The PDK used here is IHP SG13G2 with a modified .lib file: the timing, capacitance and power values were changed, while the .lef, .gds and wire RC files are unchanged. All results below are for the modified .lib, and differ from what the original PDK gives.

===== src/rtl/xadc_dac_pkg.sv =====
// Shared constants and state encodings for the XADC-to-PmodDA2 bridge.
package xadc_dac_pkg;

   localparam int unsigned DA2_FRAME_BITS = 16;
   localparam int unsigned DA2_PAD_BITS   = 4;
   localparam int unsigned DA2_DATA_W     = 12;

   typedef enum logic {
      D_IDLE,
      D_WAIT
   } drp_state_t;

   typedef enum logic [1:0] {
      S_IDLE,
      S_SHIFT,
      S_GAP
   } ser_state_t;

endpackage


===== src/rtl/da2_serializer.sv =====
// Shifts two 12-bit words out as one 16-bit PmodDA2 frame on D1/D2, MSB first.
module da2_serializer
   import xadc_dac_pkg::*;
#(
   parameter int unsigned CLK_DIV = 2
) (
   input  logic                  clk,
   input  logic                  rst,
   input  logic                  start,
   input  logic [DA2_DATA_W-1:0] data_a,
   input  logic [DA2_DATA_W-1:0] data_b,
   output logic                  dac_sync_n,
   output logic                  dac_sclk,
   output logic                  dac_d1,
   output logic                  dac_d2,
   output logic                  done
);

   localparam int unsigned      HC_W     = (CLK_DIV > 1) ? $clog2(CLK_DIV) : 1;
   localparam int unsigned      BIT_W    = $clog2(DA2_FRAME_BITS);
   localparam logic [HC_W-1:0]  HC_LAST  = HC_W'(CLK_DIV - 1);
   localparam logic [BIT_W-1:0] BIT_LAST = BIT_W'(DA2_FRAME_BITS - 1);

   ser_state_t                state_q, state_d;
   logic [HC_W-1:0]           hc_q, hc_d;
   logic [BIT_W-1:0]          bit_q, bit_d;
   logic                      sclk_q, sclk_d;
   logic                      sync_q, sync_d;
   logic                      done_q, done_d;
   logic [DA2_FRAME_BITS-1:0] sh_a_q, sh_a_d;
   logic [DA2_FRAME_BITS-1:0] sh_b_q, sh_b_d;

   always_comb begin
      state_d = state_q;
      hc_d    = hc_q;
      bit_d   = bit_q;
      sclk_d  = sclk_q;
      sync_d  = sync_q;
      done_d  = 1'b0;
      sh_a_d  = sh_a_q;
      sh_b_d  = sh_b_q;
      unique case (state_q)
         S_IDLE: begin
            if (start) begin
               state_d = S_SHIFT;
               hc_d    = '0;
               bit_d   = '0;
               sclk_d  = 1'b1;
               sync_d  = 1'b0;
               sh_a_d  = {{DA2_PAD_BITS{1'b0}}, data_a};
               sh_b_d  = {{DA2_PAD_BITS{1'b0}}, data_b};
            end
         end
         S_SHIFT: begin
            if (hc_q == HC_LAST) begin
               hc_d = '0;
               if (sclk_q) begin
                  sclk_d = 1'b0;
               end else if (bit_q == BIT_LAST) begin
                  // Half-period after the last falling edge: release the bus, SCLK idles high
                  sclk_d  = 1'b1;
                  sync_d  = 1'b1;
                  sh_a_d  = '0;
                  sh_b_d  = '0;
                  state_d = S_GAP;
               end else begin
                  sclk_d = 1'b1;
                  bit_d  = bit_q + 1'b1;
                  sh_a_d = sh_a_q << 1;
                  sh_b_d = sh_b_q << 1;
               end
            end else begin
               hc_d = hc_q + 1'b1;
            end
         end
         S_GAP: begin
            if (hc_q == HC_LAST) begin
               state_d = S_IDLE;
               done_d  = 1'b1;
            end else begin
               hc_d = hc_q + 1'b1;
            end
         end
         default: state_d = S_IDLE;
      endcase
   end

   always_ff @(posedge clk) begin
      if (rst) begin
         state_q <= S_IDLE;
         hc_q    <= '0;
         bit_q   <= '0;
         sclk_q  <= 1'b1;
         sync_q  <= 1'b1;
         done_q  <= 1'b0;
         sh_a_q  <= '0;
         sh_b_q  <= '0;
      end else begin
         state_q <= state_d;
         hc_q    <= hc_d;
         bit_q   <= bit_d;
         sclk_q  <= sclk_d;
         sync_q  <= sync_d;
         done_q  <= done_d;
         sh_a_q  <= sh_a_d;
         sh_b_q  <= sh_b_d;
      end
   end

   assign dac_sync_n = sync_q;
   assign dac_sclk   = sclk_q;
   assign dac_d1     = sh_a_q[DA2_FRAME_BITS-1];
   assign dac_d2     = sh_b_q[DA2_FRAME_BITS-1];
   assign done       = done_q;

endmodule


===== src/rtl/xadc_dac_bridge.sv =====
// Reads XADC conversions over DRP, averages per channel and streams two channels to a PmodDA2.
module xadc_dac_bridge
   import xadc_dac_pkg::*;
#(
   parameter int unsigned NUM_CH     = 4,
   parameter int unsigned CH_BASE    = 16,
   parameter int unsigned AVG_LOG2   = 0,
   parameter int unsigned CLK_DIV    = 2,
   parameter int unsigned UPDATE_DIV = 1000,
   localparam int unsigned IDX_W     = (NUM_CH > 1) ? $clog2(NUM_CH) : 1
) (
   input  logic             clk,
   input  logic             rst,
   input  logic             eoc_in,
   input  logic [4:0]       channel_in,
   output logic             drp_den,
   output logic [6:0]       drp_daddr,
   input  logic             drp_drdy,
   input  logic [15:0]      drp_do,
   input  logic [IDX_W-1:0] sel_a,
   input  logic [IDX_W-1:0] sel_b,
   output logic             dac_sync_n,
   output logic             dac_sclk,
   output logic             dac_d1,
   output logic             dac_d2,
   output logic             dac_done,
   output logic             drp_overrun
);

   localparam int unsigned      ACC_W    = DA2_DATA_W + AVG_LOG2;
   localparam int unsigned      CNT_W    = (AVG_LOG2 > 0) ? AVG_LOG2 : 1;
   localparam int unsigned      UPD_W    = (UPDATE_DIV > 1) ? $clog2(UPDATE_DIV) : 1;
   localparam logic [CNT_W-1:0] CNT_LAST = CNT_W'((1 << AVG_LOG2) - 1);
   localparam logic [UPD_W-1:0] UPD_LAST = UPD_W'(UPDATE_DIV - 1);

   drp_state_t            dstate_q, dstate_d;
   logic                  den_q, den_d;
   logic [6:0]            daddr_q, daddr_d;
   logic [4:0]            ch_q, ch_d;
   logic                  ovr_q, ovr_d;
   logic                  capture;

   logic [DA2_DATA_W-1:0] tbl_q [NUM_CH];
   logic [DA2_DATA_W-1:0] tbl_d [NUM_CH];
   logic [ACC_W-1:0]      acc_q [NUM_CH];
   logic [ACC_W-1:0]      acc_d [NUM_CH];
   logic [CNT_W-1:0]      cnt_q [NUM_CH];
   logic [CNT_W-1:0]      cnt_d [NUM_CH];
   logic [NUM_CH-1:0]     valid_q, valid_d;
   logic [UPD_W-1:0]      upd_q, upd_d;

   logic [31:0]           ch_off;
   logic                  in_range;
   logic [IDX_W-1:0]      idx;
   logic [DA2_DATA_W-1:0] sample;
   logic [ACC_W-1:0]      sum;
   logic                  tick;
   logic [DA2_DATA_W-1:0] data_a, data_b;
   logic                  unused_lsbs;

   assign sample      = drp_do[15:4];
   assign unused_lsbs = ^drp_do[3:0];

   always_comb begin
      dstate_d = dstate_q;
      den_d    = 1'b0;
      daddr_d  = daddr_q;
      ch_d     = ch_q;
      ovr_d    = ovr_q;
      capture  = 1'b0;
      unique case (dstate_q)
         D_IDLE: begin
            if (eoc_in) begin
               den_d    = 1'b1;
               daddr_d  = {2'b00, channel_in};
               ch_d     = channel_in;
               dstate_d = D_WAIT;
            end
         end
         D_WAIT: begin
            if (eoc_in) ovr_d = 1'b1;
            if (drp_drdy) begin
               capture  = 1'b1;
               dstate_d = D_IDLE;
            end
         end
         default: dstate_d = D_IDLE;
      endcase
   end

   // Channels below CH_BASE wrap to huge offsets, so one compare covers both bounds
   assign ch_off   = 32'(ch_q) - CH_BASE;
   assign in_range = ch_off < NUM_CH;
   assign idx      = ch_off[IDX_W-1:0];

   always_comb begin
      tbl_d   = tbl_q;
      acc_d   = acc_q;
      cnt_d   = cnt_q;
      valid_d = valid_q;
      sum     = acc_q[idx] + ACC_W'(sample);
      if (capture && in_range) begin
         if (cnt_q[idx] == CNT_LAST) begin
            tbl_d[idx]   = DA2_DATA_W'(sum >> AVG_LOG2);
            valid_d[idx] = 1'b1;
            acc_d[idx]   = '0;
            cnt_d[idx]   = '0;
         end else begin
            acc_d[idx] = sum;
            cnt_d[idx] = cnt_q[idx] + 1'b1;
         end
      end
   end

   assign tick  = (upd_q == UPD_LAST);
   assign upd_d = tick ? '0 : upd_q + 1'b1;

   assign data_a = (32'(sel_a) < NUM_CH && valid_q[sel_a]) ? tbl_q[sel_a] : '0;
   assign data_b = (32'(sel_b) < NUM_CH && valid_q[sel_b]) ? tbl_q[sel_b] : '0;

   always_ff @(posedge clk) begin
      if (rst) begin
         dstate_q <= D_IDLE;
         den_q    <= 1'b0;
         daddr_q  <= '0;
         ch_q     <= '0;
         ovr_q    <= 1'b0;
         tbl_q    <= '{default: '0};
         acc_q    <= '{default: '0};
         cnt_q    <= '{default: '0};
         valid_q  <= '0;
         upd_q    <= '0;
      end else begin
         dstate_q <= dstate_d;
         den_q    <= den_d;
         daddr_q  <= daddr_d;
         ch_q     <= ch_d;
         ovr_q    <= ovr_d;
         tbl_q    <= tbl_d;
         acc_q    <= acc_d;
         cnt_q    <= cnt_d;
         valid_q  <= valid_d;
         upd_q    <= upd_d;
      end
   end

   da2_serializer #(
      .CLK_DIV (CLK_DIV)
   ) u_ser (
      .clk        (clk),
      .rst        (rst),
      .start      (tick),
      .data_a     (data_a),
      .data_b     (data_b),
      .dac_sync_n (dac_sync_n),
      .dac_sclk   (dac_sclk),
      .dac_d1     (dac_d1),
      .dac_d2     (dac_d2),
      .done       (dac_done)
   );

   assign drp_den     = den_q;
   assign drp_daddr   = daddr_q;
   assign drp_overrun = ovr_q;

endmodule


===== config.mk =====
export PLATFORM = ihp-sg13g2
export DESIGN_NAME = xadc_dac_bridge
export DESIGN_NICKNAME = d
export VERILOG_FILES = /design/src/rtl/xadc_dac_pkg.sv /design/src/rtl/da2_serializer.sv /design/src/rtl/xadc_dac_bridge.sv
export SDC_FILE = /design/constraint.sdc
export NUM_CORES = 1
export LEC_CHECK = 0
export BUFFER_PORTS_ARGS = -buffer_cell sg13g2_buf_2
export CAP_MARGIN = 20
export CORE_AREA = 30 30 195 198
export CTS_CLUSTER_DIAMETER = 30
export DETAILED_ROUTE_END_ITERATION = 12
export DIE_AREA = 0 0 225 228
export LIB_FILES = /design/modified/sg13g2_stdcell_typ_1p20V_25C.lib
export PLACE_DENSITY = 0.84
export SYNTH_ARGS = -nofsm -noshare
export SYNTH_HDL_FRONTEND = slang
export SYNTH_HIERARCHICAL = 1
export SYNTH_SLANG_ARGS = --single-unit

===== constraint.sdc =====
create_clock -name clk -period 2 [get_ports clk]
set_input_delay 0.1 -clock clk [delete_from_list [all_inputs] [get_ports clk]]
set_output_delay 0.1 -clock clk [all_outputs]
set_load 0.05 [all_outputs]

===== ihp-sg13g2_excerpts/config.mk =====
# Some lines of ihp-sg13g2/config.mk
# A value set with ?= is a default, which the design's own settings replace.
export DONT_USE_CELLS += \
sg13g2_lgcp_1 \
sg13g2_sighold \
sg13g2_slgcp_1 \
sg13g2_dfrbp_2
export CORE_MARGIN ?= 17.5
export PLACE_DENSITY ?= 0.65
export MIN_ROUTING_LAYER    ?= Metal2
export MAX_ROUTING_LAYER    ?= Metal5

===== ihp-sg13g2_excerpts/tech.lef =====
# Some lines of ihp-sg13g2/lef/sg13g2_tech.lef
LAYER Metal2
  TYPE ROUTING ;
  DIRECTION VERTICAL ;
  PITCH 0.48 ;
  WIDTH 0.20 ;
END Metal2
LAYER Metal3
  TYPE ROUTING ;
  DIRECTION HORIZONTAL ;
  PITCH 0.42 ;
  WIDTH 0.20 ;
END Metal3
LAYER Metal4
  TYPE ROUTING ;
  DIRECTION VERTICAL ;
  PITCH 0.48 ;
  WIDTH 0.20 ;
END Metal4
LAYER Metal5
  TYPE ROUTING ;
  DIRECTION HORIZONTAL ;
  PITCH 0.42 ;
  WIDTH 0.20 ;
END Metal5
# Some lines of ihp-sg13g2/lef/sg13g2_stdcell.lef
SITE CoreSite
  CLASS CORE ;
  SIZE 0.48 BY 3.78 ;
END CoreSite

===== ihp-sg13g2_excerpts/setRC.tcl =====
# Some lines of ihp-sg13g2/setRC.tcl
# Resistance in kohm and capacitance in pF, per um of wire. Final timing uses extracted values instead.
set_layer_rc -layer Metal2 -resistance 2.53519E-03 -capacitance 1.69121E-04
set_layer_rc -layer Metal3 -resistance 1.54329E-03 -capacitance 1.82832E-04
set_layer_rc -layer Metal4 -resistance 6.31424E-04 -capacitance 1.66454E-04
set_layer_rc -layer Metal5 -resistance 6.84051E-04 -capacitance 8.57431E-05
set_wire_rc -signal -resistance 2.07259E-03 -capacitance 1.73072E-04
set_wire_rc -clock -resistance 2.48603E-03 -capacitance 1.44812E-04

===== ihp-sg13g2_excerpts/modified/cells.lib =====
/* Modified .lib (not the original IHP SG13G2 values) */
/* An excerpt, not the whole library; the values are the modified ones that the flow read. It holds,
   for a selection of cell families, the type with the most total area after synthesis of the first
   run. Some cells of the worst setup path after synthesis of the first run are included. Some of
   that path's arcs have their delay table, with only the index points near the path's slews and
   loads. Where several tables fit an arc's edges, the slowest sets its delay; tables that set no
   delay on this path are left out. The other tables are samples, cut to their first index points.
   Other cells, attributes and tables are omitted. */
/* /design/modified/sg13g2_stdcell_typ_1p20V_25C.lib (modified) */
library (sg13g2_stdcell_typ_1p20V_25C) {
  delay_model : table_lookup;
  capacitive_load_unit (1,pf);
  leakage_power_unit : "1pW";
  time_unit : "1ns";
  voltage_unit : "1V";
  input_threshold_pct_fall : 50;
  input_threshold_pct_rise : 50;
  nom_voltage : 1.2;
  output_threshold_pct_fall : 50;
  output_threshold_pct_rise : 50;
  slew_lower_threshold_pct_fall : 20;
  slew_lower_threshold_pct_rise : 20;
  slew_upper_threshold_pct_fall : 80;
  slew_upper_threshold_pct_rise : 80;
  power_lut_template (POWER_7x7ds1) {
    variable_1 : input_transition_time;
    variable_2 : total_output_net_capacitance;
  }
  lu_table_template (TIMING_DELAY_7x7ds1) {
    variable_1 : input_net_transition;
    variable_2 : total_output_net_capacitance;
  }
  power_lut_template (passive_POWER_7x1ds1) {
    variable_1 : input_transition_time;
  }
  cell (sg13g2_a21oi_1) {
    area : 9.072;
    cell_leakage_power : 65.2519;
    pin (Y) {
      direction : "output";
      function : "!((A1*A2)+B1)";
      timing () {
        related_pin : "A1";
        timing_sense : negative_unate;
        timing_type : combinational;
        cell_fall (TIMING_DELAY_7x7ds1) {
          index_1 ("0.174, 0.3294");
          index_2 ("0.001, 0.0234");
          values ( \
            "0.0599377, 0.147133", \
            "0.0773662, 0.187509" \
          );
        }
      }
    }
    pin (A1) {
      direction : "input";
      capacitance : 0.00280295;
      rise_capacitance : 0.00277691;
      fall_capacitance : 0.00282899;
    }
    pin (A2) {
      direction : "input";
      capacitance : 0.00283603;
      rise_capacitance : 0.00287911;
      fall_capacitance : 0.00279294;
    }
    pin (B1) {
      direction : "input";
      capacitance : 0.00267681;
      rise_capacitance : 0.00274238;
      fall_capacitance : 0.00261124;
    }
  }
  cell (sg13g2_and2_1) {
    area : 9.072;
    cell_leakage_power : 108.712;
    pin (X) {
      direction : "output";
      function : "(A*B)";
    }
    pin (A) {
      direction : "input";
      capacitance : 0.00274596;
      rise_capacitance : 0.00274792;
      fall_capacitance : 0.002744;
    }
    pin (B) {
      direction : "input";
      capacitance : 0.00273901;
      rise_capacitance : 0.00279666;
      fall_capacitance : 0.00268136;
    }
  }
  cell (sg13g2_and4_1) {
    area : 14.5152;
    pin (X) {
      direction : "output";
      function : "(A*B*C*D)";
      timing () {
        related_pin : "D";
        timing_sense : positive_unate;
        timing_type : combinational;
        cell_fall (TIMING_DELAY_7x7ds1) {
          index_1 ("0.0186, 0.0966");
          index_2 ("0.001, 0.0234");
          values ( \
            "0.0475731, 0.0852201", \
            "0.0727196, 0.110677" \
          );
        }
      }
    }
    pin (A) {
      direction : "input";
      capacitance : 0.00255935;
      rise_capacitance : 0.00254491;
      fall_capacitance : 0.00257379;
    }
    pin (B) {
      direction : "input";
      capacitance : 0.00269545;
      rise_capacitance : 0.00273268;
      fall_capacitance : 0.00265821;
    }
    pin (C) {
      direction : "input";
      capacitance : 0.00269049;
      rise_capacitance : 0.00273777;
      fall_capacitance : 0.0026432;
    }
    pin (D) {
      direction : "input";
      capacitance : 0.00269908;
      rise_capacitance : 0.00275656;
      fall_capacitance : 0.00264159;
    }
  }
  cell (sg13g2_buf_1) {
    area : 7.2576;
    cell_leakage_power : 73.9124;
    pin (X) {
      direction : "output";
      function : "A";
    }
    pin (A) {
      direction : "input";
      capacitance : 0.00258026;
      rise_capacitance : 0.00261371;
      fall_capacitance : 0.00254682;
    }
  }
  cell (sg13g2_buf_16) {
    area : 45.36;
    pin (X) {
      direction : "output";
      function : "A";
      timing () {
        related_pin : "A";
        timing_sense : positive_unate;
        timing_type : combinational;
        cell_rise (TIMING_DELAY_7x7ds1) {
          index_1 ("0.174, 0.3294");
          index_2 ("0.001, 0.3744");
          values ( \
            "0.0885195, 0.146406", \
            "0.115149, 0.176228" \
          );
        }
      }
    }
    pin (A) {
      direction : "input";
      capacitance : 0.0194369;
      rise_capacitance : 0.0197628;
      fall_capacitance : 0.019111;
    }
  }
  cell (sg13g2_dfrbpq_1) {
    area : 48.9888;
    cell_leakage_power : 362.466;
    pin (Q) {
      direction : "output";
      function : "IQ";
      timing () {
        related_pin : "CLK";
        timing_sense : non_unate;
        timing_type : rising_edge;
        cell_rise (TIMING_DELAY_7x7ds1) {
          index_1 ("0.0186, 0.0966");
          index_2 ("0.039, 0.0648, 0.108");
          values ( \
            "0.278116, 0.353579, 0.479098", \
            "0.318291, 0.393378, 0.51898" \
          );
        }
      }
    }
    pin (CLK) {
      direction : "input";
      capacitance : 0.00216035;
      rise_capacitance : 0.00231609;
      fall_capacitance : 0.00197865;
      internal_power () {
        rise_power (passive_POWER_7x1ds1) {
          index_1 ("0.0186, 0.0966, 0.174");
          values ( \
            "0.00718042, 0.00692933, 0.00694648" \
          );
        }
      }
    }
    pin (D) {
      direction : "input";
      capacitance : 0.0011073;
      rise_capacitance : 0.00109943;
      fall_capacitance : 0.00111518;
    }
    pin (RESET_B) {
      direction : "input";
      capacitance : 0.00396759;
      rise_capacitance : 0.00397534;
      fall_capacitance : 0.00396114;
    }
    ff (IQ,IQN) {
      clear : "RESET_B'";
      clocked_on : "CLK";
      next_state : "D";
    }
  }
  cell (sg13g2_inv_1) {
    area : 5.4432;
    cell_leakage_power : 55.4428;
    pin (Y) {
      direction : "output";
      function : "!(A)";
      timing () {
        related_pin : "A";
        timing_sense : negative_unate;
        timing_type : combinational;
        cell_rise (TIMING_DELAY_7x7ds1) {
          index_1 ("0.0186, 0.0966, 0.174");
          index_2 ("0.001, 0.0234");
          values ( \
            "0.0150122, 0.0619747", \
            "0.0290784, 0.0929867", \
            "0.0361053, 0.117552" \
          );
        }
      }
    }
    pin (A) {
      direction : "input";
      capacitance : 0.00278143;
      rise_capacitance : 0.00283162;
      fall_capacitance : 0.00273124;
    }
  }
  cell (sg13g2_mux4_1) {
    area : 38.1024;
    cell_leakage_power : 390.579;
    pin (X) {
      direction : "output";
      function : "(A0*(!S0*!S1))+(A1*(S0*!S1))+(A2*(!S0*S1))+(A3*(S0*S1))";
      timing () {
        related_pin : "S0";
        timing_sense : negative_unate;
        timing_type : combinational;
        when : "(A2 * !A3 * S1)";
        cell_fall (TIMING_DELAY_7x7ds1) {
          index_1 ("0.0186, 0.0966, 0.174");
          index_2 ("0.001, 0.0234, 0.039");
          values ( \
            "0.190938, 0.270263, 0.309685", \
            "0.229739, 0.308926, 0.348454", \
            "0.254491, 0.333592, 0.37269" \
          );
        }
      }
      internal_power () {
        related_pin : "S1";
        rise_power (POWER_7x7ds1) {
          index_1 ("0.0186, 0.0966, 0.174");
          index_2 ("0.001, 0.0234, 0.039");
          values ( \
            "0.00594918, 0.00618854, 0.0062251", \
            "0.0061839, 0.00647382, 0.00649286", \
            "0.00640146, 0.00662074, 0.00667834" \
          );
        }
      }
    }
    pin (A0) {
      direction : "input";
      capacitance : 0.00269893;
      rise_capacitance : 0.0027411;
      fall_capacitance : 0.00265675;
    }
    pin (A1) {
      direction : "input";
      capacitance : 0.00267695;
      rise_capacitance : 0.00271653;
      fall_capacitance : 0.00263737;
    }
    pin (A2) {
      direction : "input";
      capacitance : 0.00269762;
      rise_capacitance : 0.00273812;
      fall_capacitance : 0.00265712;
    }
    pin (A3) {
      direction : "input";
      capacitance : 0.00275753;
      rise_capacitance : 0.00279689;
      fall_capacitance : 0.00271815;
    }
    pin (S0) {
      direction : "input";
      capacitance : 0.00800132;
      rise_capacitance : 0.00953574;
      fall_capacitance : 0.00646689;
    }
    pin (S1) {
      direction : "input";
      capacitance : 0.00486751;
      rise_capacitance : 0.0049211;
      fall_capacitance : 0.00481392;
    }
  }
  cell (sg13g2_nand2_1) {
    area : 7.2576;
    cell_leakage_power : 71.4961;
    pin (Y) {
      direction : "output";
      function : "!(A*B)";
      timing () {
        related_pin : "A";
        timing_sense : negative_unate;
        timing_type : combinational;
        cell_rise (TIMING_DELAY_7x7ds1) {
          index_1 ("0.0186, 0.0966, 0.174");
          index_2 ("0.001, 0.0234, 0.039");
          values ( \
            "0.0159026, 0.0608022, 0.0910672", \
            "0.0305939, 0.0906591, 0.122004", \
            "0.0379255, 0.114316, 0.149404" \
          );
        }
      }
    }
    pin (A) {
      direction : "input";
      capacitance : 0.00308795;
      rise_capacitance : 0.00313257;
      fall_capacitance : 0.00304332;
    }
    pin (B) {
      direction : "input";
      capacitance : 0.00318659;
      rise_capacitance : 0.00331275;
      fall_capacitance : 0.00306041;
    }
  }
  cell (sg13g2_nor2_1) {
    area : 7.2576;
    cell_leakage_power : 48.9249;
    pin (Y) {
      direction : "output";
      function : "!(A+B)";
      internal_power () {
        related_pin : "B";
        rise_power (POWER_7x7ds1) {
          index_1 ("0.0186, 0.0966, 0.174");
          index_2 ("0.001, 0.0234");
          values ( \
            "0.00173909, 0.00206437", \
            "0.00167415, 0.00186717", \
            "0.00179412, 0.00184995" \
          );
        }
      }
    }
    pin (A) {
      direction : "input";
      capacitance : 0.00273661;
      rise_capacitance : 0.00271096;
      fall_capacitance : 0.00276226;
    }
    pin (B) {
      direction : "input";
      capacitance : 0.00262715;
      rise_capacitance : 0.00269349;
      fall_capacitance : 0.00256081;
    }
  }
  cell (sg13g2_nor3_1) {
    area : 9.072;
    pin (Y) {
      direction : "output";
      function : "!(A+B+C)";
      timing () {
        related_pin : "B";
        timing_sense : negative_unate;
        timing_type : combinational;
        cell_rise (TIMING_DELAY_7x7ds1) {
          index_1 ("0.0186, 0.0966");
          index_2 ("0.001, 0.0234, 0.039");
          values ( \
            "0.0756085, 0.286375, 0.431345", \
            "0.102272, 0.316828, 0.462188" \
          );
        }
      }
    }
    pin (A) {
      direction : "input";
      capacitance : 0.00270988;
      rise_capacitance : 0.00267312;
      fall_capacitance : 0.00274664;
    }
    pin (B) {
      direction : "input";
      capacitance : 0.00272003;
      rise_capacitance : 0.00271139;
      fall_capacitance : 0.00272869;
    }
    pin (C) {
      direction : "input";
      capacitance : 0.00260888;
      rise_capacitance : 0.00267856;
      fall_capacitance : 0.00253921;
    }
  }
  cell (sg13g2_o21ai_1) {
    area : 9.072;
    cell_leakage_power : 134.238;
    pin (Y) {
      direction : "output";
      function : "!((A1+A2)*B1)";
      timing () {
        related_pin : "A1";
        timing_sense : negative_unate;
        timing_type : combinational;
        cell_rise (TIMING_DELAY_7x7ds1) {
          index_1 ("0.0186, 0.0966");
          index_2 ("0.001, 0.0234");
          values ( \
            "0.0594889, 0.199028", \
            "0.08486, 0.227868" \
          );
        }
      }
    }
    pin (A1) {
      direction : "input";
      capacitance : 0.00276467;
      rise_capacitance : 0.00284063;
      fall_capacitance : 0.00268871;
    }
    pin (A2) {
      direction : "input";
      capacitance : 0.00273929;
      rise_capacitance : 0.00289258;
      fall_capacitance : 0.002586;
    }
    pin (B1) {
      direction : "input";
      capacitance : 0.0026319;
      rise_capacitance : 0.00270569;
      fall_capacitance : 0.0025581;
    }
  }
  cell (sg13g2_or2_1) {
    area : 9.072;
    cell_leakage_power : 95.3628;
    pin (X) {
      direction : "output";
      function : "(A+B)";
      timing () {
        related_pin : "A";
        timing_sense : positive_unate;
        timing_type : combinational;
        cell_rise (TIMING_DELAY_7x7ds1) {
          index_1 ("0.0186, 0.0966");
          index_2 ("0.001, 0.0234");
          values ( \
            "0.0518574, 0.112554", \
            "0.086048, 0.147226" \
          );
        }
      }
    }
    pin (A) {
      direction : "input";
      capacitance : 0.00254281;
      rise_capacitance : 0.00253308;
      fall_capacitance : 0.00255254;
    }
    pin (B) {
      direction : "input";
      capacitance : 0.00236603;
      rise_capacitance : 0.00241943;
      fall_capacitance : 0.00231263;
    }
  }
  cell (sg13g2_tiehi) {
    area : 7.2576;
    cell_leakage_power : 62.7114;
    pin (L_HI) {
      direction : "output";
      function : "1";
    }
  }
  cell (sg13g2_xnor2_1) {
    area : 14.5152;
    cell_leakage_power : 118.808;
    pin (Y) {
      direction : "output";
      function : "!(A^B)";
      timing () {
        related_pin : "A";
        timing_sense : non_unate;
        timing_type : combinational;
        cell_rise (TIMING_DELAY_7x7ds1) {
          index_1 ("0.0186, 0.0966, 0.174");
          index_2 ("0.001, 0.0234, 0.039");
          values ( \
            "0.0500444, 0.171502, 0.254239", \
            "0.0753828, 0.201096, 0.284169", \
            "0.0911234, 0.226658, 0.310448" \
          );
        }
      }
    }
    pin (A) {
      direction : "input";
      capacitance : 0.00674615;
      rise_capacitance : 0.00678598;
      fall_capacitance : 0.00670632;
    }
    pin (B) {
      direction : "input";
      capacitance : 0.00610597;
      rise_capacitance : 0.00613153;
      fall_capacitance : 0.00608041;
    }
  }
}

The following results are with the modified .lib, not the original.
; Use of the excerpt's cells after synthesis of the first run
[synth_cell_usage]
columns = lib_cell, count, total_area_um2
row1 = dfrbpq_1, 164, 8034.2
row2 = mux4_1, 38, 1447.9
row3 = nor2_1, 155, 1124.9
row4 = a21oi_1, 87, 789.3
row5 = nand2_1, 99, 718.5
row6 = buf_1, 57, 413.7
row7 = o21ai_1, 40, 362.9
row8 = nor3_1, 38, 344.7
row9 = xnor2_1, 20, 290.3
row10 = and2_1, 31, 281.2
row11 = inv_1, 22, 119.8
row12 = or2_1, 9, 81.6
row13 = buf_16, 1, 45.4
row14 = and4_1, 2, 29.0
row15 = tiehi, 2, 14.5
row16 = types not in the excerpt (23), 183, 2145.8
row17 = all cells, 948, 16243.6

; Cell delays on the worst setup path before layout of the first run
; Ideal clock, no wire load.
[synth_launch]
kind = register to register
launch_clk_at_ns = 0.0000
[synth_path_arcs]
columns = lib_cell, arc, edges, input_slew_ns, load_pF, cell_delay_ns, out_arrival_ns
row1 = dfrbpq_1, CLK->Q, rise->rise, 0.0000, 0.0698, 0.3585, 0.3585
row2 = buf_16, A->X, rise->rise, 0.3034, 0.0700, 0.1219, 0.4804
row3 = mux4_1, S0->X, rise->fall, 0.0327, 0.0165, 0.2530, 0.7333
row4 = nor2_2, B->Y, fall->rise, 0.0783, 0.0054, 0.0658, 0.7992
row5 = or2_1, A->X, rise->rise, 0.0541, 0.0028, 0.0724, 0.8716
row6 = a221oi_1, A2->Y, rise->fall, 0.0220, 0.0079, 0.0604, 0.9320
row7 = nor3_1, B->Y, fall->rise, 0.0651, 0.0057, 0.1366, 1.0686
row8 = a21oi_2, A2->Y, rise->fall, 0.1209, 0.0164, 0.0771, 1.1457
row9 = and4_1, D->X, fall->fall, 0.0523, 0.0052, 0.0656, 1.2113
row10 = nor4_2, A->Y, fall->rise, 0.0197, 0.0203, 0.2411, 1.4524
row11 = a21oi_1, A1->Y, rise->fall, 0.2432, 0.0049, 0.0845, 1.5369
row12 = nor3_2, C->Y, fall->rise, 0.0593, 0.0011, 0.0624, 1.5993
[synth_capture]
arrival_ns = 1.5993
required_ns = 1.8670
slack_ns = 0.2677

The following results are with the modified .lib, not the original.
==> run metrics, run 1 <==
status=finished, violations left; failing checks=max-fanout violations; DRT antenna net count=0; LEAKAGE=582 nW; leading area contributor after synthesis=dfrbpq_1; vias per inst=6.18; initial antenna violation count=0; syn_area_per_cell=17.1 um^2; Final min period=1880 ps; Std-Cell Rows=44; fillers=1,181; Comb pwr share=0.046; Worst-Margin Slew=311 ps; Max Freq=0.533 GHz; clk sinks=164; Total Power=6.58 mW; critical path required time=2150 ps; via count=7,631; fin. max-slew vios=0; CTS H-tree lvls=5; max cap viols=0; vias in the first global route=7,514; Starting DRT DRC Count=504; # diodes=0; Startpoint Class=flop; first-pass GRT wire length=49.4 mm; P_int=5.32 mW; crit-path max FO=6; Die Ht=228 um; sequential share of power=0.443; final setup fails=0; port bufs=36; Mapped Area=0.0162 mm^2; clk slew on worst S/H paths=20 ps; post-synth cell types=38; Hold Crit Class=in -> reg; P_sw=1.26 mW; Switching Fraction=0.191; post-synth top area share=0.495; synth warn=4; most common flop cell mapped by yosys=dfrbpq_1; wire per inst=25.4 um; Max Root-Sink Buffers=3; most common cell after layout, fill and taps aside=tiehi; Area Growth Syn to Fin=19.9%; CORE AREA=0.0274 mm^2; R2R Setup Slk=120 ps; Hold Vio Cnt, Final=0; Tot GR Track Use=0.0808; Tcrit/Tclk final=0.938; commonest cells after routing, fill and taps aside=tiehi (164), dfrbpq_1 (163), nor2_1 (155); GPL Wtd Cong=0.492; CTS tree=done; Worst setup EP type=flop; VDD IR max=16,100 uV; clk_skew=6.20 ps; Ports=43; largest net degree at the start of global routing=17; grt total ovfl=0; drt pass-1 iters=7; CP max-delay cell=dfrbpq_1; Initial Utilization=0.593; Syn Inst Count=948; Setup crit start=ch_q[0]$_SDFFE_PP0P_; #FFs+latches synth=164; Num CTS Buffers=49; Routed WL=31.3 mm; P per Cell Area=338 mW/mm^2; pins over their fanout limit=1; detailed-route DRC error count=0; Die X=225 um; Hold Crit Start=drp_do[15]; Root Driver=buf_8; crit-path cells=buf_2 > mux4_1 > and2_1 > o21ai_1 > a21oi_2 > nand4_1 > a21oi_2 > nor2_1 > nor3_2 > nand2_2 > o21ai_1; nets=1,261; WP data arrival=2020 ps; RSZ-0062 raised after global routing=no; Crit Path Class=reg -> reg; register area share after synthesis=0.495; Reg2Reg Launch Point=ch_q[0]$_SDFFE_PP0P_; Setup TNS Final=0 ps; Clk Latency, worst-skew pair=280 ps; DP HPWL=22.6 mm; slowest stage delay, CP=300 ps; Clk pwr share=0.511; Area contributors post-synth=dfrbpq_1 (49%), mux4_1 (8.9%), nor2_1 (6.9%); share of layout cells above drive strength 1=0.0916; Slew headroom=0.876; die area=0.0513 mm^2; tap cell count=0
worst max-delay path, delay by kind of cell, from the launching register on:
family          cells  cell delay (ps)
simple gates        5              650
compound gates      4              400
flops               1              300
mux                 1              210
buf+inv             1              160
stage by stage:
| step | worst slack, ps | cells | hold slack [ps] | util | area, um^2 |
|---|---|---|---|---|---|
| 3_3_place_gp | 163 | 1170 | 213 | 0.649 | 17800 |
| 3_5_place_dp | 131 | 1170 | 218 | 0.649 | 17800 |
| 5_1_grt | 2.37 | 1234 | 179 | 0.711 | 19500 |
| 2_1_floorplan | 268 | 1111 | 181 | - | 17400 |
| 4_1_cts | 116 | 1231 | 168 | 0.710 | 19400 |
| 6_report | 125 | 1234 | 181 | 0.711 | 19500 |
power by group through the flow:
stage | clock [mW] | combinational, mW | sequential (mW)
final | 3.36 | 0.302 | 2.92
after global routing | 3.53 | 0.327 | 2.92
after CTS | 3.39 | 0.289 | 2.92
after detailed placement | 0 | 0.278 | 2.93
after global placement | 0 | 0.274 | 2.93
after floorplan | 0 | 0.199 | 2.94
metal layers:
metal / GRT usage / up-vias / wire [um]
Metal5: 0 / - / 7
Metal3: 0.119 / 263 / 13100
Metal4: 0.000682 / 2 / 1470
Metal1: - / 3848 / -
Metal2: 0.214 / 3518 / 16700
final timing paths:
kind	end	depth (start not counted)
hold reg to reg	u_ser/sh_a_q[15]$_SDFFE_PP0P_	2
setup / recovery	acc_q[10]$_SDFFE_PP0P_	11
hold / removal	tbl_q[11]$_SDFFE_PP0P_	5
setup reg to reg	acc_q[10]$_SDFFE_PP0P_	11
logic make-up after synthesis:
family,Yosys count,synth area share
AND/OR/NAND/NOR,438,0.223
AO/OA/AOI/OAI,179,0.113
flip-flops,164,0.495
buffers and inverters,94,0.0498
multiplexers,39,0.0903
XOR/XNOR,31,0.0277
other,3,0.00134
state kept, by name, indices dropped and copies added, names as in the netlist:
register          flops
tbl_q                48
u_ser/sh_b_q         16
acc_q                48
drp_den               1
u_ser/bit_q           4
u_ser/dac_sclk        1
u_ser/sh_a_q         16
u_ser/done            1
drp_overrun           1
cnt_q                 4
ch_q                  5
valid_q               4
u_ser/hc_q            1
u_ser/state_q         2
u_ser/dac_sync_n      1
dstate_q              1
upd_q                10
what timing repair did:
action                                  4_1_cts  5_1_grt
hold endpoints to repair                      8        0
hold buffers                                  8        0
setup buffers                                 0        3
gates resized for setup                       0        1
endpoints found under the setup margin        0       10
synthesized netlist by cell type (2+ instances only):
| cell type | instances |
|---|---|
| a21oi_2 | 4 |
| nand3b_1 | 4 |
| nor2_2 | 2 |
| and4_1 | 2 |
| buf_8 | 6 |
| or2_1 | 9 |
| a22oi_1 | 18 |
| nor3_1 | 38 |
| nand2b_1 | 37 |
| nand4_1 | 5 |
| nor2_1 | 155 |
| inv_1 | 22 |
| xor2_1 | 11 |
| dfrbpq_1 | 164 |
| xnor2_1 | 20 |
| buf_2 | 5 |
| a21oi_1 | 87 |
| nor2b_2 | 2 |
| tiehi | 2 |
| and2_1 | 31 |
| mux4_1 | 38 |
| nor2b_1 | 7 |
| o21ai_1 | 40 |
| nor3_2 | 6 |
| buf_4 | 3 |
| and3_1 | 2 |
| nand3_1 | 35 |
| a221oi_1 | 26 |
| a21o_1 | 4 |
| buf_1 | 57 |
| nand2_1 | 99 |
area by class of cell:
type / count / area (um^2) / area share
multi-input cells: 687 / 7380 / 0.379
flip-flops and latches: 164 / 8040 / 0.413
repair buffers: 142 / 1200 / 0.0618
clock buffers: 53 / 1530 / 0.0787
tie cells: 166 / 1200 / 0.0619
inverters: 22 / 120 / 0.00615
No activity file was read; power rests on OpenSTA's default activity.
==> run 2, diff against run 1 <==
- BUFFER_PORTS_ARGS: -buffer_cell sg13g2_buf_2 -> unset
- CORE_AREA: 30 30 195 198 -> 30 30 193 196
- DIE_AREA: 0 0 225 228 -> 0 0 223 226
- DONT_BUFFER_PORTS: unset -> 1
- SETUP_SLACK_MARGIN: unset -> 0.5
The following results are with the modified .lib, not the original.
==> run metrics, run 2 (synthesis gave the netlist of run 1 again) <==
status=finished, violations left; failing checks=max-fanout violations; Max Freq=0.613 GHz; initial antenna violation count=0; tap cell count=0; CP max-delay cell=mux4_1; share of layout cells above drive strength 1=0.0993; vias in the first global route=7,539; Reg2Reg Launch Point=ch_q[0]$_SDFFE_PP0P_; Die X=223 um; Std-Cell Rows=43; Hold Vio Cnt, Final=0; Startpoint Class=flop; Area Growth Syn to Fin=24.1%; vias per inst=6.27; Final min period=1630 ps; crit-path cells=buf_4 > mux4_1 > and2_1 > o21ai_1 > buf_2 > a21oi_2 > nand4_1 > a21oi_2 > buf_1 > nand2_1 > xnor2_1 > buf_4 > a22oi_1 > nor2_1; crit-path max FO=8; P per Cell Area=327 mW/mm^2; worst hold slack=26.6 ps; max cap viols=0; clk_skew=4.47 ps; Hold Crit Class=in -> reg; Clk pwr share=0.513; sequential share of power=0.444; clk sinks=164; die area=0.0504 mm^2; VDD IR max=7880 uV; RSZ-0062 raised after global routing=yes; Initial Utilization=0.614; pins over their fanout limit=4; WP data arrival=1780 ps; Routed WL=34.0 mm; grt total ovfl=0; Setup crit start=ch_q[0]$_SDFFE_PP0P_; Total Power=6.59 mW; Worst setup EP type=flop; Root Driver=buf_8; fin. max-slew vios=0; drt pass-1 iters=5; P_sw=1.25 mW; DP HPWL=21.7 mm; Switching Fraction=0.189; CTS tree=done; Comb pwr share=0.044; Clk Latency, worst-skew pair=280 ps; port bufs=0; worst slack, placed=180 ps; final worst slack=368 ps; critical path required time=2140 ps; first-pass GRT wire length=50.8 mm; Setup TNS Final=0 ps; Hold Crit Start=rst; # diodes=0; LEAKAGE=489 nW; wire per inst=27.0 um; Tcrit/Tclk final=0.816; Max Root-Sink Buffers=3; slowest stage delay, CP=230 ps; most common cell after layout, fill and taps aside=tiehi; final setup fails=0; Starting DRT DRC Count=593; Die Ht=226 um; Num CTS Buffers=49; DRT antenna net count=0; biggest regs=acc_q: 48 flops, tbl_q: 48 flops; GPL Wtd Cong=0.502; Ports=43; detailed-route DRC error count=0; nets=1,285; commonest cells after routing, fill and taps aside=tiehi (164), dfrbpq_1 (160), nor2_1 (147); Slew headroom=0.860; CTS H-tree lvls=5; via count=7,888; Worst-Margin Slew=351 ps; largest net degree at the start of global routing=141; P_int=5.34 mW; clk slew on worst S/H paths=20 ps; Tot GR Track Use=0.0854; Crit Path Class=reg -> reg; CORE AREA=0.0264 mm^2; Core Util, Final=0.762
==> run 2: what timing repair did <==
action,CTS,global route
pin swaps,14,18
resized for setup,19,26
hold buffers,38,4
setup endpoints to repair,89,103
setup buffers,27,29
gates cloned,0,0
endpoints found under the hold margin,123,47
==> run 2: worst max-delay path, delay by kind of cell (launching register included) <==
kind / cells / cell delay, ps
xor+xnor: 1 / 80
compound gates: 4 / 310
buf+inv: 4 / 330
mux: 1 / 230
simple gates: 4 / 340
flops: 1 / 200
==> run 2: path summary, 6_finish.rpt <==
| check | endpoint | slack (ps) | cells after the start |
|---|---|---|---|
| max reg2reg | acc_q[45]$_SDFFE_PP0P_ | 370 | 14 |
| min reg2reg | acc_q[42]$_SDFFE_PP0P_ | 270 | 2 |
| min | upd_q[5]$_SDFF_PP0_ | 30 | 2 |
| max | acc_q[45]$_SDFFE_PP0P_ | 370 | 14 |
==> run 2: area by class of cell <==
type | count | area, um^2
clock buffer | 54 | 1540
fill | 1041 | 6300
inverter | 22 | 120
multi-input combinational | 687 | 7470
sequential | 164 | 8040
tie | 166 | 1200
timing repair buffer | 166 | 1770
==> run 2: per-stage QoR <==
stage	cells	instance area [um^2]
3_3_place_gp	1107	17200
6_report	1259	20200
2_1_floorplan	1111	17500
5_1_grt	1259	20200
4_1_cts	1226	19700
3_5_place_dp	1107	17200
==> run 2: per-layer routing <==
layer / wire length, um / vias up / global-route usage
Metal5: 99 / - / 0
Metal3: 14000 / 365 / 0.130
Metal4: 2170 / 12 / 0.00120
Metal2: 17800 / 3610 / 0.219
Metal1: - / 3901 / -
==> run 2: power by group through the flow <==
stage	Combinational [mW]	Clock [mW]	Sequential, mW
global route	0.308	3.53	2.92
global placement	0.184	0	2.94
detailed placement	0.187	0	2.94
CTS	0.229	3.38	2.92
finish	0.287	3.38	2.92
floorplan	0.201	0	2.94
==> run 3, diff against run 2 <==
- ABC_AREA: unset -> 1
- PLACE_DENSITY: 0.84 -> 0.83
- clock period: 2 -> 1.7 ns (I/O delays scaled with it)
The following results are with the modified .lib, not the original.
==> run metrics, run 3 <==
wire per inst=27.3 um; Worst-Margin Slew=352 ps; crit-path max FO=6; Max Freq=0.567 GHz; Core Util, Final=0.786; # diodes=0; Hold Crit Class=in -> reg; vias per inst=6.52; WL Metal4=4.99 mm; Total Power=8.26 mW; Area Growth Syn to Fin=29.0%; Tot GR Track Use=0.0878; Num CTS Buffers=49; share of layout cells above drive strength 1=0.180; detailed-route DRC error count=0; most common cell after layout, fill and taps aside=a21oi_1; grt total ovfl=0; critical path required time=1850 ps; most frequent cell after synthesis=a21oi_1; port bufs=0; Metal3 wire length=15.2 mm; CTS tree=done; synth warn=4; failing checks=max-fanout violations, negative setup slack; via count=9,508; top post-synthesis cells by count=a21oi_1 (215), nand2_1 (172), dfrbpq_1 (164); final setup fails=22; Final min period=1760 ps; Crit Path Class=reg -> reg; tap cell count=0; hold path endpoint=u_ser/sh_a_q[1]$_SDFFE_PP0P_; DP Area=0.0173 mm^2; Clk Latency, worst-skew pair=280 ps; die area=0.0504 mm^2; VDD IR max=9200 uV; clk_skew=9.06 ps; max cap viols=0; Starting DRT DRC Count=917; R2R Setup Slk=-60 ps; Area contributors post-synth=dfrbpq_1 (50%), a21oi_1 (12%), nand2_1 (7.8%); first-pass GRT wire length=52.9 mm; fin. max-slew vios=0; Max Root-Sink Buffers=3; Crit Reg-Reg Endpoint=acc_q[19]$_SDFFE_PP0P_; Mapped Area=0.0161 mm^2; P per Cell Area=397 mW/mm^2; clk sinks=164; register area share after synthesis=0.499; DP HPWL=21.3 mm; Initial Utilization=0.609; Worst setup EP type=flop; Hold Vio Cnt, Final=0; Root Driver=buf_8; LEAKAGE=479 nW; biggest regs=acc_q: 48 flops, tbl_q: 48 flops; GPL Wtd Cong=0.471; post-synth top area share=0.499; Syn Inst Count=1,123; post-synth cell types=35; Slew headroom=0.860; DRT antenna net count=0; largest net degree at the start of global routing=63; Ports=43; status=finished, violations left; worst hold slack=9.02 ps; Metal2 wire length=19.5 mm; pins over their fanout limit=3; Die Ht=226 um; Hold Crit Start=sel_a[1]; worst reg2reg path depth=16; CORE AREA=0.0264 mm^2; hold depth=5; clk slew on worst S/H paths=20 ps; drt pass-1 iters=5; RSZ-0062 raised after global routing=yes; Routed WL=39.8 mm; Reg2Reg Launch Point=ch_q[1]$_SDFFE_PP0P_; Startpoint Class=flop; Die X=223 um; commonest cells after routing, fill and taps aside=a21oi_1 (172), tiehi (164), dfrbpq_1 (156); initial antenna violation count=0; Std-Cell Rows=43; nets=1,485; vias in the first global route=8,432; most common flop cell mapped by yosys=dfrbpq_1; syn_area_per_cell=14.3 um^2; final worst slack=-64.3 ps; WP data arrival=1910 ps; #FFs+latches synth=164; top layer in use=Metal5; Tcrit/Tclk final=1.04; cell area after layout=0.0208 mm^2; leading area contributor after synthesis=dfrbpq_1; CTS H-tree lvls=5
[run 3: cell types whose count changed after synthesis, moves of 27 or more]
| cell | before | now |
|---|---|---|
| nor2_1 | 155 | 51 |
| o21ai_1 | 40 | 134 |
| nand2_1 | 99 | 172 |
| mux4_1 | 38 | 0 |
| and2_1 | 31 | 4 |
| a21oi_1 | 87 | 215 |
| nor3_1 | 38 | 6 |
| inv_1 | 22 | 139 |
[run 3: final cells by class]
cell class	instances	area, um^2
Clock buffer	54	1540
Inverter	147	924
Sequential cell	164	8050
Multi-Input combinational cell	742	6990
Tie cell	166	1200
Timing Repair Buffer	186	2070
Fill cell	943	5670
[run 3: kinds of logic (layout without fill, tap and decap cells)]
kind of cell	Yosys count	after routing	synth area share
compound gates	389	389	0.225
simple gates	342	342	0.172
buf+inv	214	387	0.0935
xor+xnor	11	11	0.00991
other cells	3	166	0.00135
flops	164	164	0.499
[run 3: per-stage QoR]
step	setup WS, ps	setup TNS, ps	instances
after floorplan	282	0	1286
after global placement	245	0	1297
after detailed placement	158	0	1297
after CTS	267	0	1418
after global routing	-126	-2810	1459
final	-64.3	-747	1459
[run 3: power breakdown]
part / total (mW) / internal, mW / switching [mW]
combinational: 0.690 / 0.254 / 0.435
sequential: 3.54 / 3.49 / 0.0576
clock: 4.03 / 2.70 / 1.32
total: 8.26 / 6.44 / 1.81
[run 3: repair_timing]
action	4_1_cts	5_1_grt
cloned	0	0
endpoints found under the setup margin	125	135
hold buffers	12	4
setup buffers	55	37
hold endpoints to repair	68	52
gates resized for setup	72	136
pin swaps	22	32
[run 3: critical path, cell delays in order, from the launching register on]
cell and delay, ps:
dfrbpq_2 230, buf_1 80, nor2_2 60, buf_1 70
buf_2 70, nand2_2 30, nand4_1 150, xor2_1 210
nand2_2 70, nand3_1 50, nand3_1 100, nand2_2 60
xnor2_1 110, inv_1 70, nor2_2 130, a22oi_1 70
nor2_2 70
[run 3: worst max path at each step]
stage | from | endpoint | slack [ps] | cells after the start
after global routing | ch_q[1]$_SDFFE_PP0P_ | acc_q[10]$_SDFFE_PP0P_ | -130 | 18
final | ch_q[1]$_SDFFE_PP0P_ | acc_q[19]$_SDFFE_PP0P_ | -60 | 16
after CTS | ch_q[0]$_SDFFE_PP0P_ | acc_q[22]$_SDFFE_PP0P_ | 270 | 23
after floorplan | ch_q[0]$_SDFFE_PP0P_ | acc_q[21]$_SDFFE_PP0P_ | 280 | 19
after global placement | ch_q[1]$_SDFFE_PP0P_ | acc_q[19]$_SDFFE_PP0P_ | 240 | 20
after detailed placement | ch_q[0]$_SDFFE_PP0P_ | acc_q[19]$_SDFFE_PP0P_ | 160 | 20
[run 3: metal layers]
metal	track usage	vias up
Metal2	0.224	4361
Metal3	0.128	759
Metal4	0.00919	31
Metal1	-	4357
Metal5	0	-
